[config.mk]
export PLATFORM = asap7
export DESIGN_NAME = ecc_apb_stimulus
export DESIGN_NICKNAME = d
export VERILOG_FILES = /design/src/rtl/ecc_apb_stimulus.sv
export SDC_FILE = /design/constraint.sdc
export NUM_CORES = 1
export LEC_CHECK = 0
export BUFFER_PORTS_ARGS = -buffer_cell BUFx3_ASAP7_75t_R
export CAP_MARGIN = 0
export CORE_ASPECT_RATIO = 1.75
export CORE_UTILIZATION = 40
export CORNER = BC
export DETAILED_ROUTE_END_ITERATION = 6
export MAX_ROUTING_LAYER = M5
export SKIP_CTS_REPAIR_TIMING = 1
export SLEW_MARGIN = 0
export SYNTH_ARGS = -nofsm -noshare
export SYNTH_HDL_FRONTEND = slang
export SYNTH_SLANG_ARGS = --single-unit
[constraint.sdc]
# times in ps, capacitances in fF
create_clock -name clk -period 300 [get_ports clk]
set_clock_uncertainty 20 [all_clocks]
set_input_delay 90 -clock clk [delete_from_list [all_inputs] [get_ports clk]]
set_output_delay 90 -clock clk [all_outputs]
set_load 5 [all_outputs]
[src/rtl/ecc_apb_stimulus.sv]
// APB master that programs one ECC test vector, waits for the DUT's done edge, and returns the result.
// Latency: 8 bus cycles + WAIT_DONE cycles + 1 RESP cycle; result is held until res_ready.
module ecc_apb_stimulus #(
  parameter int DATA_WIDTH      = 32,
  parameter int AMBA_ADDR_WIDTH = 20,
  parameter int AMBA_WORD       = 32,
  parameter int TIMEOUT_CYCLES  = 16
) (
  input  logic                       clk,
  input  logic                       rst,
  input  logic                       vec_valid,
  output logic                       vec_ready,
  input  logic [1:0]                 vec_ctrl,
  input  logic [DATA_WIDTH-1:0]      vec_data,
  input  logic [1:0]                 vec_width,
  input  logic [DATA_WIDTH-1:0]      vec_noise,
  output logic [AMBA_ADDR_WIDTH-1:0] PADDR,
  output logic [AMBA_WORD-1:0]       PWDATA,
  output logic                       PSEL,
  output logic                       PENABLE,
  output logic                       PWRITE,
  input  logic                       operation_done,
  input  logic [DATA_WIDTH-1:0]      data_out,
  input  logic [1:0]                 num_of_errors,
  output logic                       res_valid,
  input  logic                       res_ready,
  output logic [DATA_WIDTH-1:0]      res_data,
  output logic [1:0]                 res_num_errors,
  output logic                       res_timeout,
  output logic [7:0]                 res_latency,
  output logic [15:0]                txn_count
);

  typedef enum logic [2:0] {IDLE, SETUP, ACCESS, WAIT_DONE, RESP} state_t;

  localparam logic [7:0] TIMEOUT_LAST = 8'(TIMEOUT_CYCLES);

  state_t                state, state_n;
  logic [1:0]            idx, idx_n;
  logic [7:0]            cnt, cnt_n, cnt_inc;
  logic                  done_q, done_rise;
  logic                  accept, capture, cap_timeout, bus_n;
  logic [1:0]            lat_ctrl, lat_width, src_ctrl, src_width;
  logic [DATA_WIDTH-1:0] lat_data, lat_noise, src_data, src_noise;
  logic [3:0]            addr_n;
  logic [AMBA_WORD-1:0]  word_n;

  assign accept    = (state == IDLE) && vec_valid && vec_ready;
  assign done_rise = operation_done && !done_q;
  assign cnt_inc   = cnt + 8'd1;

  // The first SETUP is registered on the accept edge, before the fields are latched.
  assign src_ctrl  = accept ? vec_ctrl  : lat_ctrl;
  assign src_data  = accept ? vec_data  : lat_data;
  assign src_width = accept ? vec_width : lat_width;
  assign src_noise = accept ? vec_noise : lat_noise;

  always_comb begin
    state_n     = state;
    idx_n       = idx;
    cnt_n       = cnt;
    capture     = 1'b0;
    cap_timeout = 1'b0;
    case (state)
      IDLE: begin
        if (accept) begin
          state_n = SETUP;
          idx_n   = 2'd0;
        end
      end
      SETUP: state_n = ACCESS;
      ACCESS: begin
        if (idx != 2'd3) begin
          state_n = SETUP;
          idx_n   = idx + 2'd1;
        end else begin
          state_n = WAIT_DONE;
          cnt_n   = 8'd0;
        end
      end
      WAIT_DONE: begin
        cnt_n = cnt_inc;
        if (done_rise) begin
          capture = 1'b1;
          state_n = RESP;
        end else if (cnt_inc == TIMEOUT_LAST) begin
          capture     = 1'b1;
          cap_timeout = 1'b1;
          state_n     = RESP;
        end
      end
      RESP: begin
        if (res_ready) state_n = IDLE;
      end
      default: state_n = IDLE;
    endcase
  end

  // Register order DATA_IN, CODEWORD_WIDTH, NOISE, CTRL so CTRL starts the operation last.
  always_comb begin
    addr_n = 4'h0;
    word_n = '0;
    case (idx_n)
      2'd0: begin addr_n = 4'h4; word_n = AMBA_WORD'(src_data);  end
      2'd1: begin addr_n = 4'h8; word_n = AMBA_WORD'(src_width); end
      2'd2: begin addr_n = 4'hC; word_n = AMBA_WORD'(src_noise); end
      default: begin addr_n = 4'h0; word_n = AMBA_WORD'(src_ctrl); end
    endcase
  end

  assign bus_n = (state_n == SETUP) || (state_n == ACCESS);

  always_ff @(posedge clk or negedge rst) begin
    if (!rst) begin
      state  <= IDLE;
      idx    <= 2'd0;
      cnt    <= 8'd0;
      done_q <= 1'b0;
    end else begin
      state  <= state_n;
      idx    <= idx_n;
      cnt    <= cnt_n;
      done_q <= operation_done;
    end
  end

  always_ff @(posedge clk or negedge rst) begin
    if (!rst) begin
      lat_ctrl       <= 2'd0;
      lat_data       <= '0;
      lat_width      <= 2'd0;
      lat_noise      <= '0;
      PSEL           <= 1'b0;
      PENABLE        <= 1'b0;
      PWRITE         <= 1'b0;
      PADDR          <= '0;
      PWDATA         <= '0;
      vec_ready      <= 1'b1;
      res_valid      <= 1'b0;
      res_data       <= '0;
      res_num_errors <= 2'd0;
      res_timeout    <= 1'b0;
      res_latency    <= 8'd0;
      txn_count      <= 16'd0;
    end else begin
      if (accept) begin
        lat_ctrl  <= vec_ctrl;
        lat_data  <= vec_data;
        lat_width <= vec_width;
        lat_noise <= vec_noise;
      end
      PSEL      <= bus_n;
      PENABLE   <= (state_n == ACCESS);
      PWRITE    <= bus_n;
      PADDR     <= bus_n ? AMBA_ADDR_WIDTH'(addr_n) : '0;
      PWDATA    <= bus_n ? word_n : '0;
      vec_ready <= (state_n == IDLE);
      res_valid <= (state_n == RESP);
      if (capture) begin
        res_data       <= data_out;
        res_num_errors <= num_of_errors;
        res_timeout    <= cap_timeout;
        res_latency    <= cnt_inc;
      end
      if (state == RESP && res_ready) txn_count <= txn_count + 16'd1;
    end
  end

endmodule

Yosys cells after proc, flatten, opt, wreduce, memory -nomap -nowiden
Cells that the tools add are included.
{"block": "word_totals", "register_bits": 181, "mem_bits_ro": 0, "ramBits": 0, "n_memories": 0, "out_inout_bits": 116, "latchBits": 0}
{"block": "op_classes", "n_bitwise": 0, "muxes": 24, "shifts": 0, "div_mod_pow": 0, "add_sub_neg": 3, "magnitude_cmp": 0, "reduce_logical": 11, "mul": 0, "n_eq_ne": 12}
{"cell": "2-to-1 mux 32 bit", "count": 3}
{"cell": "case mux 32 bit (3 select lines)", "count": 1}
{"cell": "adder 16 x 1 -> 16 bit, second input constant", "count": 1}
{"cell": "case mux 8 bit (2 select lines)", "count": 1}
{"cell": "case mux 3 bit (5 select lines)", "count": 1}
{"cell": "2-to-1 mux 3 bit", "count": 4}
{"cell": "case mux 4 bit (3 select lines)", "count": 1}
{"cell": "2-to-1 mux 2 bit", "count": 5}
{"cell": "equality test 3 x 2 -> 1 bit, second input constant", "count": 3}
{"cell": "adder 8 x 1 -> 8 bit, second input constant", "count": 1}
{"cell": "equality test 8 x 5 -> 1 bit, second input constant", "count": 1}
{"cell": "2-to-1 mux 8 bit", "count": 1}
{"cell": "equality test 3 x 1 -> 1 bit, second input constant", "count": 2}
{"cell": "equality test 3 bit, second input constant", "count": 2}
{"cell": "zero test 3 bit", "count": 2}
{"cell": "2-to-1 mux 1 bit", "count": 5}
{"cell": "logical AND 1 bit", "count": 4}
{"cell": "2-to-1 mux 4 bit", "count": 1}
{"cell": "inequality test 2 bit, second input constant", "count": 2}
{"cell": "case mux 2 bit (2 select lines)", "count": 1}
{"cell": "adder 2 x 1 -> 2 bit, second input constant", "count": 1}
{"cell": "equality test 2 x 1 -> 1 bit, second input constant", "count": 1}
{"cell": "equality test 2 bit, second input constant", "count": 1}
{"cell": "zero test 2 bit", "count": 1}
{"cell": "4 further kinds", "count": 4}

Depth between registers and ports, before layout
Gate-level depths: netlist of the first run.
{"block": "logic_depth", "word_depth": 8, "mapped_depth": 10, "mapped_depth_nobuf": 7}

Least setup slack after synthesis of the first run
OpenSTA, ideal clock, no wires.
{"block": "synth_path", "path_kind": "input -> register", "from": "input res_ready", "to": "register txn_count[15]", "required_ps": 264.4, "t_arrival_ps": 248.6, "path_stages": 7, "setup_slack_ps": 15.8, "cell_sequence": "INVx1 -> OR4x2 -> OR4x1 -> BUFx6f -> OR5x1 -> OR3x2 -> XNOR2x1"}
{"block": "synth_between", "elab_chain_cells": 1}
{"element": "start, declared", "line_no": "26", "source": "input logic res_ready,"}
{"element": "logical AND 1 bit", "line_no": "165", "source": "if (state == RESP && res_ready) txn_count <= txn_count + 16'd1;"}
{"element": "end signal, assigned", "line_no": "165"}
{"element": "end, declared", "line_no": "31", "source": "output logic [15:0] txn_count"}
No other way between the ends.
A chain may end at the register's enable or synchronous reset.

Final worst setup path of the first run
{"block": "layout_path", "from": "register res_valid", "to": "output res_valid"}
{"element": "start, declared", "line_no": "25", "source": "output logic res_valid,"}
{"element": "start signal, assigned", "line_no": "158", "source": "res_valid <= (state_n == RESP);"}
No word-level cell between the ends.

==> results of run 1 <==
## through the flow
step           utilization (%)  total power [mW]  area [µm²]  cells  setup slack (ps)
6_report                  52.8              4.65         155   1339              30.4
2_1_floorplan                -              3.27         127    969              15.8
3_3_place_gp              50.4              3.68         148   1307              3.99
4_1_cts                   52.8              4.69         155   1339              26.6
3_5_place_dp              50.4              3.69         148   1307              2.49
5_1_grt                   52.8              4.81         155   1339              21.4
## layout make-up
cell class,instances,area (µm²)
Inverter,108,4.74
Sequential cell,178,67.5
Tie cell,196,8.57
Multi-Input combinational cell,427,41.5
Fill cell,1587,139
Timing Repair Buffer,230,20.8
Tap cell,168,4.90
Clock inverter,6,0.539
Clock buffer,26,6.49
## logic make-up after synthesis
group,after synthesis,synth area share (%)
flops,178,56.8
other cells,2,0.0736
compound gates,181,15.3
xor+xnor,16,2.17
simple gates,230,17.4
buf+inv,168,8.22
## power breakdown
group	internal (mW)	leakage (nW)	switching [mW]	total [mW]
sequential	1.34	20.6	0.158	1.49
combinational	1.09	53.6	1.07	2.17
clock	0.615	6.76	0.369	0.984
total	3.04	81.0	1.60	4.65
## synth_stat cells (8+ instances only)
cell type,count,area share (%)
XNOR2x2,15,2.0
NAND2x1,77,5.7
BUFx6f,8,0.98
AO21x1,55,4.0
INVx1,107,3.9
OR3x1,8,0.59
DFFASRHQNx1,178,57
OA21x2,104,8.9
AND2x2,102,7.5
AND3x1,9,0.66
OAI21x1,11,1.1
BUFx2,47,2.9
## flip-flops by register name (all words and copies together), names as in the netlist, 8 cells and up
name,flops
lat_data,32
lat_noise,32
cnt,8
PWDATA,32
res_data,32
txn_count,16
res_latency,8
## worst register-to-register path: stages (launching register included)
cell and delay, ps:
DFFASRHQNx1 55, OR4x1 34, OR3x2 32, AOI211x1 16, AO21x1 26, AND2x4 35
OA211x2 34
## final timing paths
| path | end | slack, ps | depth (start not counted) |
|---|---|---|---|
| worst max-delay path | res_valid | 30 | 2 |
| worst min-delay path | done_q$_DFF_PN0_ | 10 | 1 |
| worst max register to register | PWDATA[9]$_DFF_PN0_ | 32 | 6 |
| worst min register to register | res_latency[7]$_DFFE_PN0P_ | 19 | 1 |
| max in group asynchronous | res_data[8]$_DFFE_PN0P_ | 149 | 2 |
| min in group asynchronous | lat_noise[15]$_DFF_PN0_ | 20 | 1 |
## per-layer routing
layer	wire, µm	global-route usage (%)	up-vias
M1	-	-	2974
M6	0	-	0
M4	225	3.39	77
M7	0	-	-
M2	928	17.7	4187
M5	80	2.67	0
M3	1210	16.7	355
==> load_flow_metrics.sql, run 1 <==
INSERT INTO impl_metrics (metric_group, metric, value, unit) VALUES
('critical_path', 'critical_path.startpoint_type', 'register', ''),
('critical_path', 'critPathSlowestCell', 'DFFASRHQNx1', ''),
('floorplan', 'ioPinCount', '223', ''),
('cts', 'clkTransAtPathRegs', '10', 'ps'),
('cts', 'tritoncts.num_buffers', '17', ''),
('critical_path', 'setup.worst_path.end_class', 'output pin', ''),
('timing', 'grt_setup_unrepaired', 'no', ''),
('final_layout', 'areaGrowthSynthToFinish', '30.5', '%'),
('global_routing', 'gr_usage_total', '10.7', '%'),
('detailed_routing', 'dr.pass1.iters', '4', ''),
('final_layout', 'layout.cells.most_common_list', 'BUFx3, DFFASRHQNx1, TIEHIx1', ''),
('global_routing', 'globalRouteOverflowTotal', '0', ''),
('synthesis', 'synth_seq_area_share', '56.8', '%'),
('global_routing', 'first_global_vias', '7381', ''),
('synthesis', 'synth.distinct_cells', '34', ''),
('final_layout', 'nNetsFinal', '1265', ''),
('timing', 'finalHoldViolations', '0', ''),
('floorplan', 'die_x', '15.0', 'µm'),
('timing', 'fin_worst_hold_slack', '10.1', 'ps'),
('detailed_routing', 'ant_nets', '0', ''),
('timing', 'fin_tns_setup', '0', 'ps'),
('detailed_routing', 'overall_routed_net_length', '2.45', 'mm'),
('worst_hold_path', 'worstHoldPathType', 'primary input to register', ''),
('cts', 'clock_path_buffers', '2', ''),
('floorplan', 'die_h', '24.8', 'µm'),
('critical_path', 'cp_top_family', 'flip-flops', ''),
('final_layout', 'final_common_cell', 'BUFx3', ''),
('cts', 'worstSkewPairLatency', '60', 'ps'),
('timing', 'upper_clock_frequency_limit', '3710', 'MHz'),
('detailed_routing', 'drcViolationCount', '0', ''),
('pwr', 'total_leakage_power', '81.0', 'nW'),
('critical_path', 'path_max_fanout', '9', ''),
('cts', 'cts_tree', 'done', ''),
('synthesis', 'synthesis.yosys.warnings', '1', ''),
('critical_path', 'criticalPathCategory', 'register to output pin', ''),
('timing', 'slew_viol_final', '0', ''),
('final_layout', 'insertedDiodeCount', '0', ''),
('detailed_routing', 'drt_iter0_markers', '157', ''),
('critical_path', 'critical_path.reg2reg.startpoint', 'cnt[1]$_DFFE_PN0P_', ''),
('cts', 'cts_max_level', '4', ''),
('run_status', 'run_status', 'completed', ''),
('floorplan', 'std_cell_rows', '84', ''),
('timing', 'relSlewSlack', '60.4', '%'),
('place', 'place_hpwl', '1.80', 'mm'),
('critical_path', 'worstPathCellList', 'INVx1 > BUFx3', ''),
('detailed_routing', 'routed-via-count', '7593', ''),
('synthesis', 'synth_seq_cells', '178', ''),
('place', 'port_buffer_count', '204', ''),
('floorplan', 'dieArea', '373', 'µm²'),
('cts', 'cts_root_buf', 'BUFx8', ''),
('pwr', 'peakVddDrop', '7080', 'µV'),
('synthesis', 'synthesis.area', '119', 'µm²'),
('synthesis', 'postSynthAreaPerCell', '0.153', 'µm²'),
('timing', 'layout_min_cycle_time', '270', 'ps'),
('critical_path', 'critical_path.n_buffers_inverters', '2', ''),
('critical_path', 'worst_ep_required_time', '190', 'ps'),
('detailed_routing', 'route.detailed.wl_per_inst', '1.83', 'µm'),
('synthesis', 'postSynthCellCount', '775', ''),
('worst_hold_path', 'holdCritStartpoint', 'operation_done', ''),
('critical_path', 'worst_ep_arrival_time', '160', 'ps'),
('final_layout', 'layout-drive-gt1-share', '43.6', '%'),
('critical_path', 'critPathMaxStageDelay', '62', 'ps'),
('global_routing', 'grt_pass1_wl', '3.88', 'mm'),
('timing', 'timing.final.setup_violations', '0', ''),
('global_routing', 'largest_net_degree_at_the_start_of_global_routing', '49', ''),
('floorplan', 'floorplan.core_area', '294', 'µm²'),
('synthesis', 'synth_async_sr_flop_share', '100', '%'),
('pwr', 'cellPowerDensity', '30000', 'nW/µm²'),
('cts', 'clkSinkCount', '178', ''),
('timing', 'worst_pin_slew', '127', 'ps'),
('detailed_routing', 'detail_route.vias_per_cell', '5.67', ''),
('timing', 'finalCritPeriodShare', '89.9', '%'),
('critical_path', 'startpoint', 'res_valid$_DFF_PN0_', ''),
('run', 'drv_cap', '0', ''),
('synthesis', 'most_used_dff_post_synth', 'DFFASRHQNx1', ''),
('place', 'finalWeightedCongestion', '0.589', ''),
('floorplan', 'start_util', '40.4', '%');
No activity file was read; power rests on OpenSTA's default activity.
==> run 2: changes to the inputs <==
--- a/config.mk
+++ b/config.mk
@@ -7,11 +7,14 @@
 export LEC_CHECK = 0
 export BUFFER_PORTS_ARGS = -buffer_cell BUFx3_ASAP7_75t_R
 export CAP_MARGIN = 0
+export CELL_PAD_IN_SITES_DETAIL_PLACEMENT = 0
+export CELL_PAD_IN_SITES_GLOBAL_PLACEMENT = 2
 export CORE_ASPECT_RATIO = 1.75
-export CORE_UTILIZATION = 40
+export CORE_UTILIZATION = 36
 export CORNER = BC
 export DETAILED_ROUTE_END_ITERATION = 6
 export MAX_ROUTING_LAYER = M5
+export PLACE_DENSITY_LB_ADDON = 0.1
 export SKIP_CTS_REPAIR_TIMING = 1
 export SLEW_MARGIN = 0
 export SYNTH_ARGS = -nofsm -noshare
==> load_flow_metrics.sql, run 2 (synthesis gave the netlist of run 1 again) <==
INSERT INTO impl_metrics (metric_group, metric, value, unit) VALUES
('timing', 'worst_pin_slew', '154', 'ps'),
('timing', 'layout_min_cycle_time', '273', 'ps'),
('final_layout', 'layout-drive-gt1-share', '43.7', '%'),
('final_layout', 'finish.utilization', '48.2', '%'),
('final_layout', 'final_common_cell', 'BUFx3', ''),
('timing', 'timing.final.setup_violations', '0', ''),
('worst_hold_path', 'hold-path-cell-count', '1', ''),
('timing', 'upper_clock_frequency_limit', '3660', 'MHz'),
('final_layout', 'insertedDiodeCount', '0', ''),
('cts', 'cts_tree', 'done', ''),
('floorplan', 'die_h', '26.0', 'µm'),
('cts', 'cts_root_buf', 'BUFx8', ''),
('detailed_routing', 'route.detailed.wl_per_inst', '1.87', 'µm'),
('detailed_routing', 'routed-via-count', '7677', ''),
('timing', 'finalHoldViolations', '0', ''),
('run', 'drv_cap', '0', ''),
('detailed_routing', 'dr.pass1.iters', '4', ''),
('pwr', 'total_leakage_power', '82.1', 'nW'),
('critical_path', 'critical_path.startpoint_type', 'register', ''),
('cts', 'tritoncts.num_buffers', '17', ''),
('timing', 'slew_viol_final', '0', ''),
('global_routing', 'grt.m2_usage', '17.4', '%'),
('detailed_routing', 'wl_m3', '1.20', 'mm'),
('global_routing', 'most_used_layer_global_route', 'M2', ''),
('cts', 'clkTransAtPathRegs', '11', 'ps'),
('floorplan', 'start_util', '36.6', '%'),
('critical_path', 'worst_ep_required_time', '325', 'ps'),
('worst_hold_path', 'worstHoldPathType', 'primary input to register', ''),
('final_layout', 'nNetsFinal', '1269', ''),
('place', 'finalWeightedCongestion', '0.590', ''),
('detailed_routing', 'ant_nets', '0', ''),
('place', 'port_buffer_count', '204', ''),
('global_routing', 'grt_pass1_wl', '3.94', 'mm'),
('global_routing', 'gr_usage_total', '10.0', '%'),
('detailed_routing', 'drcViolationCount', '0', ''),
('pwr', 'peakVddDrop', '6860', 'µV'),
('global_routing', 'first_global_vias', '7361', ''),
('floorplan', 'die_x', '15.7', 'µm'),
('floorplan', 'floorplan.core_area', '325', 'µm²'),
('detailed_routing', 'm2Wirelength', '1.01', 'mm'),
('detailed_routing', 'overall_routed_net_length', '2.52', 'mm'),
('global_routing', 'globalRouteOverflowTotal', '0', ''),
('critical_path', 'reg2reg_slack', '27', 'ps'),
('critical_path', 'path_max_fanout', '18', ''),
('floorplan', 'dieArea', '410', 'µm²'),
('critical_path', 'critical_path.reg2reg.startpoint', 'state[1]$_DFF_PN0_', ''),
('critical_path', 'regToRegEndpoint', 'PWDATA[19]$_DFF_PN0_', ''),
('cts', 'worstSkewPairLatency', '62', 'ps'),
('worst_hold_path', 'worst_hold_path.endpoint', 'done_q$_DFF_PN0_', ''),
('critical_path', 'ff2ff_path_depth', '7', ''),
('worst_hold_path', 'holdCritStartpoint', 'operation_done', ''),
('final_layout', 'areaGrowthSynthToFinish', '31.7', '%'),
('cts', 'cts_max_level', '4', ''),
('cts', 'clkSinkCount', '178', ''),
('critical_path', 'worst_ep_arrival_time', '299', 'ps'),
('detailed_routing', 'm4_length', '222', 'µm'),
('critical_path', 'setup.worst_path.end_class', 'register', ''),
('critical_path', 'criticalPathCategory', 'register to register', ''),
('detailed_routing', 'drt_iter0_markers', '124', ''),
('timing', 'relSlewSlack', '51.9', '%'),
('timing', 'finalCritPeriodShare', '91.1', '%'),
('final_layout', 'number_of_fillers_in_the_final_layout', '1761', ''),
('final_layout', 'layout.cells.most_common_list', 'BUFx3, DFFASRHQNx1, TIEHIx1', ''),
('detailed_routing', 'detail_route.vias_per_cell', '5.68', ''),
('floorplan', 'ioPinCount', '223', ''),
('global_routing', 'm4_usage', '3.09', '%'),
('floorplan', 'std_cell_rows', '88', ''),
('timing', 'fin_tns_setup', '0', 'ps'),
('pwr', 'finalPower', '4.68', 'mW'),
('pwr', 'cellPowerDensity', '29900', 'nW/µm²'),
('run_status', 'run_status', 'completed', ''),
('timing', 'grt_setup_unrepaired', 'no', ''),
('place', 'place_hpwl', '1.89', 'mm'),
('global_routing', 'largest_net_degree_at_the_start_of_global_routing', '45', ''),
('cts', 'clock_path_buffers', '2', ''),
('global_routing', 'm3_track_utilization_from_global_routing', '14.9', '%');
-- run 2: changes by cell type in the layout (fill, tap and decap cells not counted) --
cell,previous run,this run
BUFx8,3,1
BUFx3,217,218
BUFx12,2,3
BUFx6f,12,15
CKINVDCx5p33,0,3
INVx5,2,3
INVx3,1,4
BUFx2,5,0
INVx4,3,2
-- run 2: report_power, final --
part           leakage [nW]  switching [mW]  internal [mW]
combinational          54.5            1.07           1.10
sequential             20.6           0.158           1.34
clock                  6.91           0.402          0.605
total                  82.1            1.63           3.04
-- run 2: worst max path at each step --
| stage | endpoint | cells past startpoint | from | slack (ps) |
|---|---|---|---|---|
| 2_1_floorplan | txn_count[15]$_DFFE_PN0P_ | 7 | res_ready | 16 |
| 3_3_place_gp | txn_count[7]$_DFFE_PN0P_ | 8 | res_ready | 10 |
| 4_1_cts | PWDATA[0]$_DFF_PN0_ | 7 | state[1]$_DFF_PN0_ | 24 |
| 3_5_place_dp | txn_count[7]$_DFFE_PN0P_ | 8 | res_ready | 10 |
| 5_1_grt | PWDATA[0]$_DFF_PN0_ | 7 | state[1]$_DFF_PN0_ | 15 |
| 6_report | PWDATA[19]$_DFF_PN0_ | 7 | state[1]$_DFF_PN0_ | 27 |
-- run 2: final cells by class --
cell class                 instances  area (µm²)  area share, %
clock buffer                      20        6.01           3.84
timing repair buffer             234        21.4           13.6
inverter                         108        4.74           3.03
clock inverter                    12        1.74           1.11
tap                              176        5.13           3.28
sequential                       178        67.5           43.1
multi-input combinational        427        41.5           26.5
tie                              196        8.57           5.48
-- run 2: through the flow --
step | instances | instance area (µm²) | setup slack (ps) | hold slack (ps)
after detailed placement | 1319 | 149 | 9.78 | 18.3
after CTS | 1351 | 157 | 24.1 | 7.11
final | 1351 | 157 | 26.7 | 10.7
after global routing | 1351 | 157 | 14.9 | 6.18
after global placement | 1319 | 149 | 9.78 | 18.1
after floorplan | 969 | 127 | 15.8 | 16.9
-- run 2: metal layers --
metal | part of all wire [%] | up-vias
M3 | 47 | 361
M1 | - | 2982
M7 | 0 | -
M2 | 40 | 4243
M6 | 0 | 0
M5 | 3.5 | 0
M4 | 8.8 | 91
-- run 2: critical path: stages (launching register included) --
cell	delay [ps]
DFFASRHQNx1	62
INVx1	25
OR4x2	57
BUFx6f	27
NAND2x1	12
OA21x2	18
AND2x2	14
OA21x2	15
==> run 3: changes to the inputs <==
--- a/config.mk
+++ b/config.mk
@@ -12,11 +12,13 @@
 export CORE_ASPECT_RATIO = 1.75
 export CORE_UTILIZATION = 36
 export CORNER = BC
+export CTS_CLUSTER_SIZE = 24
 export DETAILED_ROUTE_END_ITERATION = 6
 export MAX_ROUTING_LAYER = M5
 export PLACE_DENSITY_LB_ADDON = 0.1
+export REMOVE_ABC_BUFFERS = 1
 export SKIP_CTS_REPAIR_TIMING = 1
-export SLEW_MARGIN = 0
+export SLEW_MARGIN = 30
 export SYNTH_ARGS = -nofsm -noshare
 export SYNTH_HDL_FRONTEND = slang
 export SYNTH_SLANG_ARGS = --single-unit
==> load_flow_metrics.sql, run 3 (synthesis gave the netlist of run 1 again) <==
INSERT INTO impl_metrics (metric_group, metric, value, unit) VALUES
('run_status', 'run_status', 'completed', ''),
('detailed_routing', 'dr.pass1.iters', '4', ''),
('place', 'pre_cts_slack', '13.4', 'ps'),
('cts', 'cts_tree', 'done', ''),
('place', 'port_buffer_count', '204', ''),
('timing', 'upper_clock_frequency_limit', '3540', 'MHz'),
('detailed_routing', 'ant_nets', '0', ''),
('timing', 'finalCritPeriodShare', '94.2', '%'),
('timing', 'grt_setup_unrepaired', 'no', ''),
('critical_path', 'setup.worst_path.end_class', 'register', ''),
('global_routing', 'first_global_vias', '7454', ''),
('final_layout', 'multi_input_comb_area', '41.5', 'µm²'),
('critical_path', 'reg2reg_slack', '18', 'ps'),
('pwr', 'peakVddDrop', '7430', 'µV'),
('cts', 'cts_max_level', '4', ''),
('worst_hold_path', 'worst_hold_path.endpoint', 'done_q$_DFF_PN0_', ''),
('cts', 'clkTransAtPathRegs', '10', 'ps'),
('detailed_routing', 'routed-via-count', '7752', ''),
('critical_path', 'worst_ep_arrival_time', '317', 'ps'),
('floorplan', 'std_cell_rows', '88', ''),
('final_layout', 'insertedDiodeCount', '0', ''),
('floorplan', 'die_x', '15.7', 'µm'),
('global_routing', 'globalRouteOverflowTotal', '0', ''),
('floorplan', 'floorplan.core_area', '325', 'µm²'),
('place', 'finalWeightedCongestion', '0.594', ''),
('critical_path', 'critical-path-top-cell-by-count', 'OA21x2', ''),
('global_routing', 'grt_pass1_wl', '4.05', 'mm'),
('cts', 'clock_path_buffers', '2', ''),
('floorplan', 'ioPinCount', '223', ''),
('timing', 'relSlewSlack', '58.9', '%'),
('final_layout', 'final_common_cell', 'BUFx3', ''),
('floorplan', 'die_h', '26.0', 'µm'),
('detailed_routing', 'drcViolationCount', '0', ''),
('timing', 'layout_min_cycle_time', '282', 'ps'),
('floorplan', 'start_util', '36.6', '%'),
('global_routing', 'gr_usage_total', '10.3', '%'),
('timing', 'timing.final.ws_setup', '17.5', 'ps'),
('timing', 'finalHoldViolations', '0', ''),
('run', 'drv_cap', '0', ''),
('final_layout', 'number_of_fillers_in_the_final_layout', '1784', ''),
('critical_path', 'critical_path.reg2reg.startpoint', 'state[1]$_DFF_PN0_', ''),
('critical_path', 'ff2ff_path_depth', '7', ''),
('worst_hold_path', 'hold-path-cell-count', '1', ''),
('worst_hold_path', 'holdCritStartpoint', 'operation_done', ''),
('pwr', 'cellPowerDensity', '30000', 'nW/µm²'),
('final_layout', 'layout-drive-gt1-share', '43.8', '%'),
('detailed_routing', 'route.detailed.wl_per_inst', '1.93', 'µm'),
('final_layout', 'layout.cells.most_common_list', 'BUFx3, DFFASRHQNx1, TIEHIx1', ''),
('detailed_routing', 'drt_iter0_markers', '140', ''),
('pwr', 'total_leakage_power', '81.8', 'nW'),
('timing', 'fin_worst_hold_slack', '9.16', 'ps'),
('cts', 'worstSkewPairLatency', '60', 'ps'),
('critical_path', 'cp_top_family', 'buffers and inverters', ''),
('place', 'place_hpwl', '1.96', 'mm'),
('final_layout', 'nNetsFinal', '1271', ''),
('critical_path', 'worstPathCellList', 'INVx1 > OR4x2 > BUFx6f > BUFx3 > OA21x2 > AND2x2 > OA21x2', ''),
('critical_path', 'regToRegEndpoint', 'PWDATA[12]$_DFF_PN0_', ''),
('worst_hold_path', 'worstHoldPathType', 'primary input to register', ''),
('global_routing', 'largest_net_degree_at_the_start_of_global_routing', '50', ''),
('critical_path', 'critPathSlowestCell', 'DFFASRHQNx1', ''),
('timing', 'slew_viol_final', '0', ''),
('floorplan', 'dieArea', '410', 'µm²'),
('critical_path', 'worst_ep_required_time', '335', 'ps'),
('timing', 'timing.final.setup_violations', '0', ''),
('detailed_routing', 'overall_routed_net_length', '2.61', 'mm'),
('cts', 'clkSinkCount', '178', ''),
('final_layout', 'final-seq-area', '67.5', 'µm²'),
('critical_path', 'criticalPathCategory', 'register to register', ''),
('detailed_routing', 'detail_route.vias_per_cell', '5.73', ''),
('critical_path', 'critical_path.n_buffers_inverters', '3', ''),
('critical_path', 'critical_path.startpoint_type', 'register', ''),
('cts', 'tritoncts.num_buffers', '17', ''),
('critical_path', 'critPathMaxStageDelay', '64', 'ps'),
('final_layout', 'areaGrowthSynthToFinish', '31.4', '%'),
('cts', 'cts_root_buf', 'BUFx8', ''),
('critical_path', 'path_max_fanout', '40', ''),
('timing', 'worst_pin_slew', '132', 'ps');
## run 3: cell types whose count changed in the layout (fill, tap and decap cells not counted), sizes merged
| cell | previous run | this run |
|---|---|---|
| BUF | 254 | 259 |
| CKINVDC | 3 | 1 |
| INV | 117 | 116 |
## run 3: how the worst max path moves through the flow
stage               slack [ps]                         to          startpoint  depth (start not counted)
floorplan                 -256        PWDATA[0]$_DFF_PN0_           vec_valid                          5
global placement            14  txn_count[10]$_DFFE_PN0P_           res_ready                          8
detailed placement          13  txn_count[10]$_DFFE_PN0P_           res_ready                          8
CTS                         24       PWDATA[23]$_DFF_PN0_  state[1]$_DFF_PN0_                          7
global route                11       PWDATA[28]$_DFF_PN0_  state[1]$_DFF_PN0_                          7
finish                      18       PWDATA[12]$_DFF_PN0_  state[1]$_DFF_PN0_                          7
## run 3: metal layers
| layer | vias up | share of wire [%] | wire, µm | GRT usage [%] |
|---|---|---|---|---|
| M7 | - | 0 | 0 | - |
| M6 | 0 | 0 | 0 | - |
| M5 | 0 | 4.1 | 106 | 2.73 |
| M4 | 80 | 8.8 | 229 | 3.45 |
| M3 | 358 | 46 | 1210 | 14.8 |
| M2 | 4328 | 41 | 1060 | 18.2 |
| M1 | 2986 | - | - | - |
## run 3: worst reg2reg max path, stage delays in order (launching register included)
cell and delay [ps]:
DFFASRHQNx1 64, INVx1 27, OR4x2 42, BUFx6f 24
BUFx3 53, OA21x2 18, AND2x2 14, OA21x2 16
## run 3: layout make-up
class                           count  area share (%)
Clock buffer                       23            4.01
Clock inverter                      9           0.663
Inverter                          108            3.03
Multi-Input combinational cell    427            26.6
Sequential cell                   178            43.2
Tap cell                          176            3.29
Tie cell                          196            5.49
Timing Repair Buffer              236            13.7
## run 3: through the flow
step	util [%]	total power [mW]	cells	cell area, µm²	TNS, ps
2_1_floorplan	-	3.22	909	122	-20687
3_3_place_gp	45.9	3.73	1321	149	0
3_5_place_dp	45.9	3.73	1321	149	0
4_1_cts	48.1	4.74	1353	156	0
5_1_grt	48.1	4.86	1353	156	0
6_report	48.1	4.69	1353	156	0
## run 3: where the power goes
| group | internal [mW] | switching [mW] | leakage, nW |
|---|---|---|---|
| logic | 1.11 | 1.08 | 54.3 |
| clock network | 0.611 | 0.389 | 6.85 |
| registers | 1.34 | 0.157 | 20.6 |
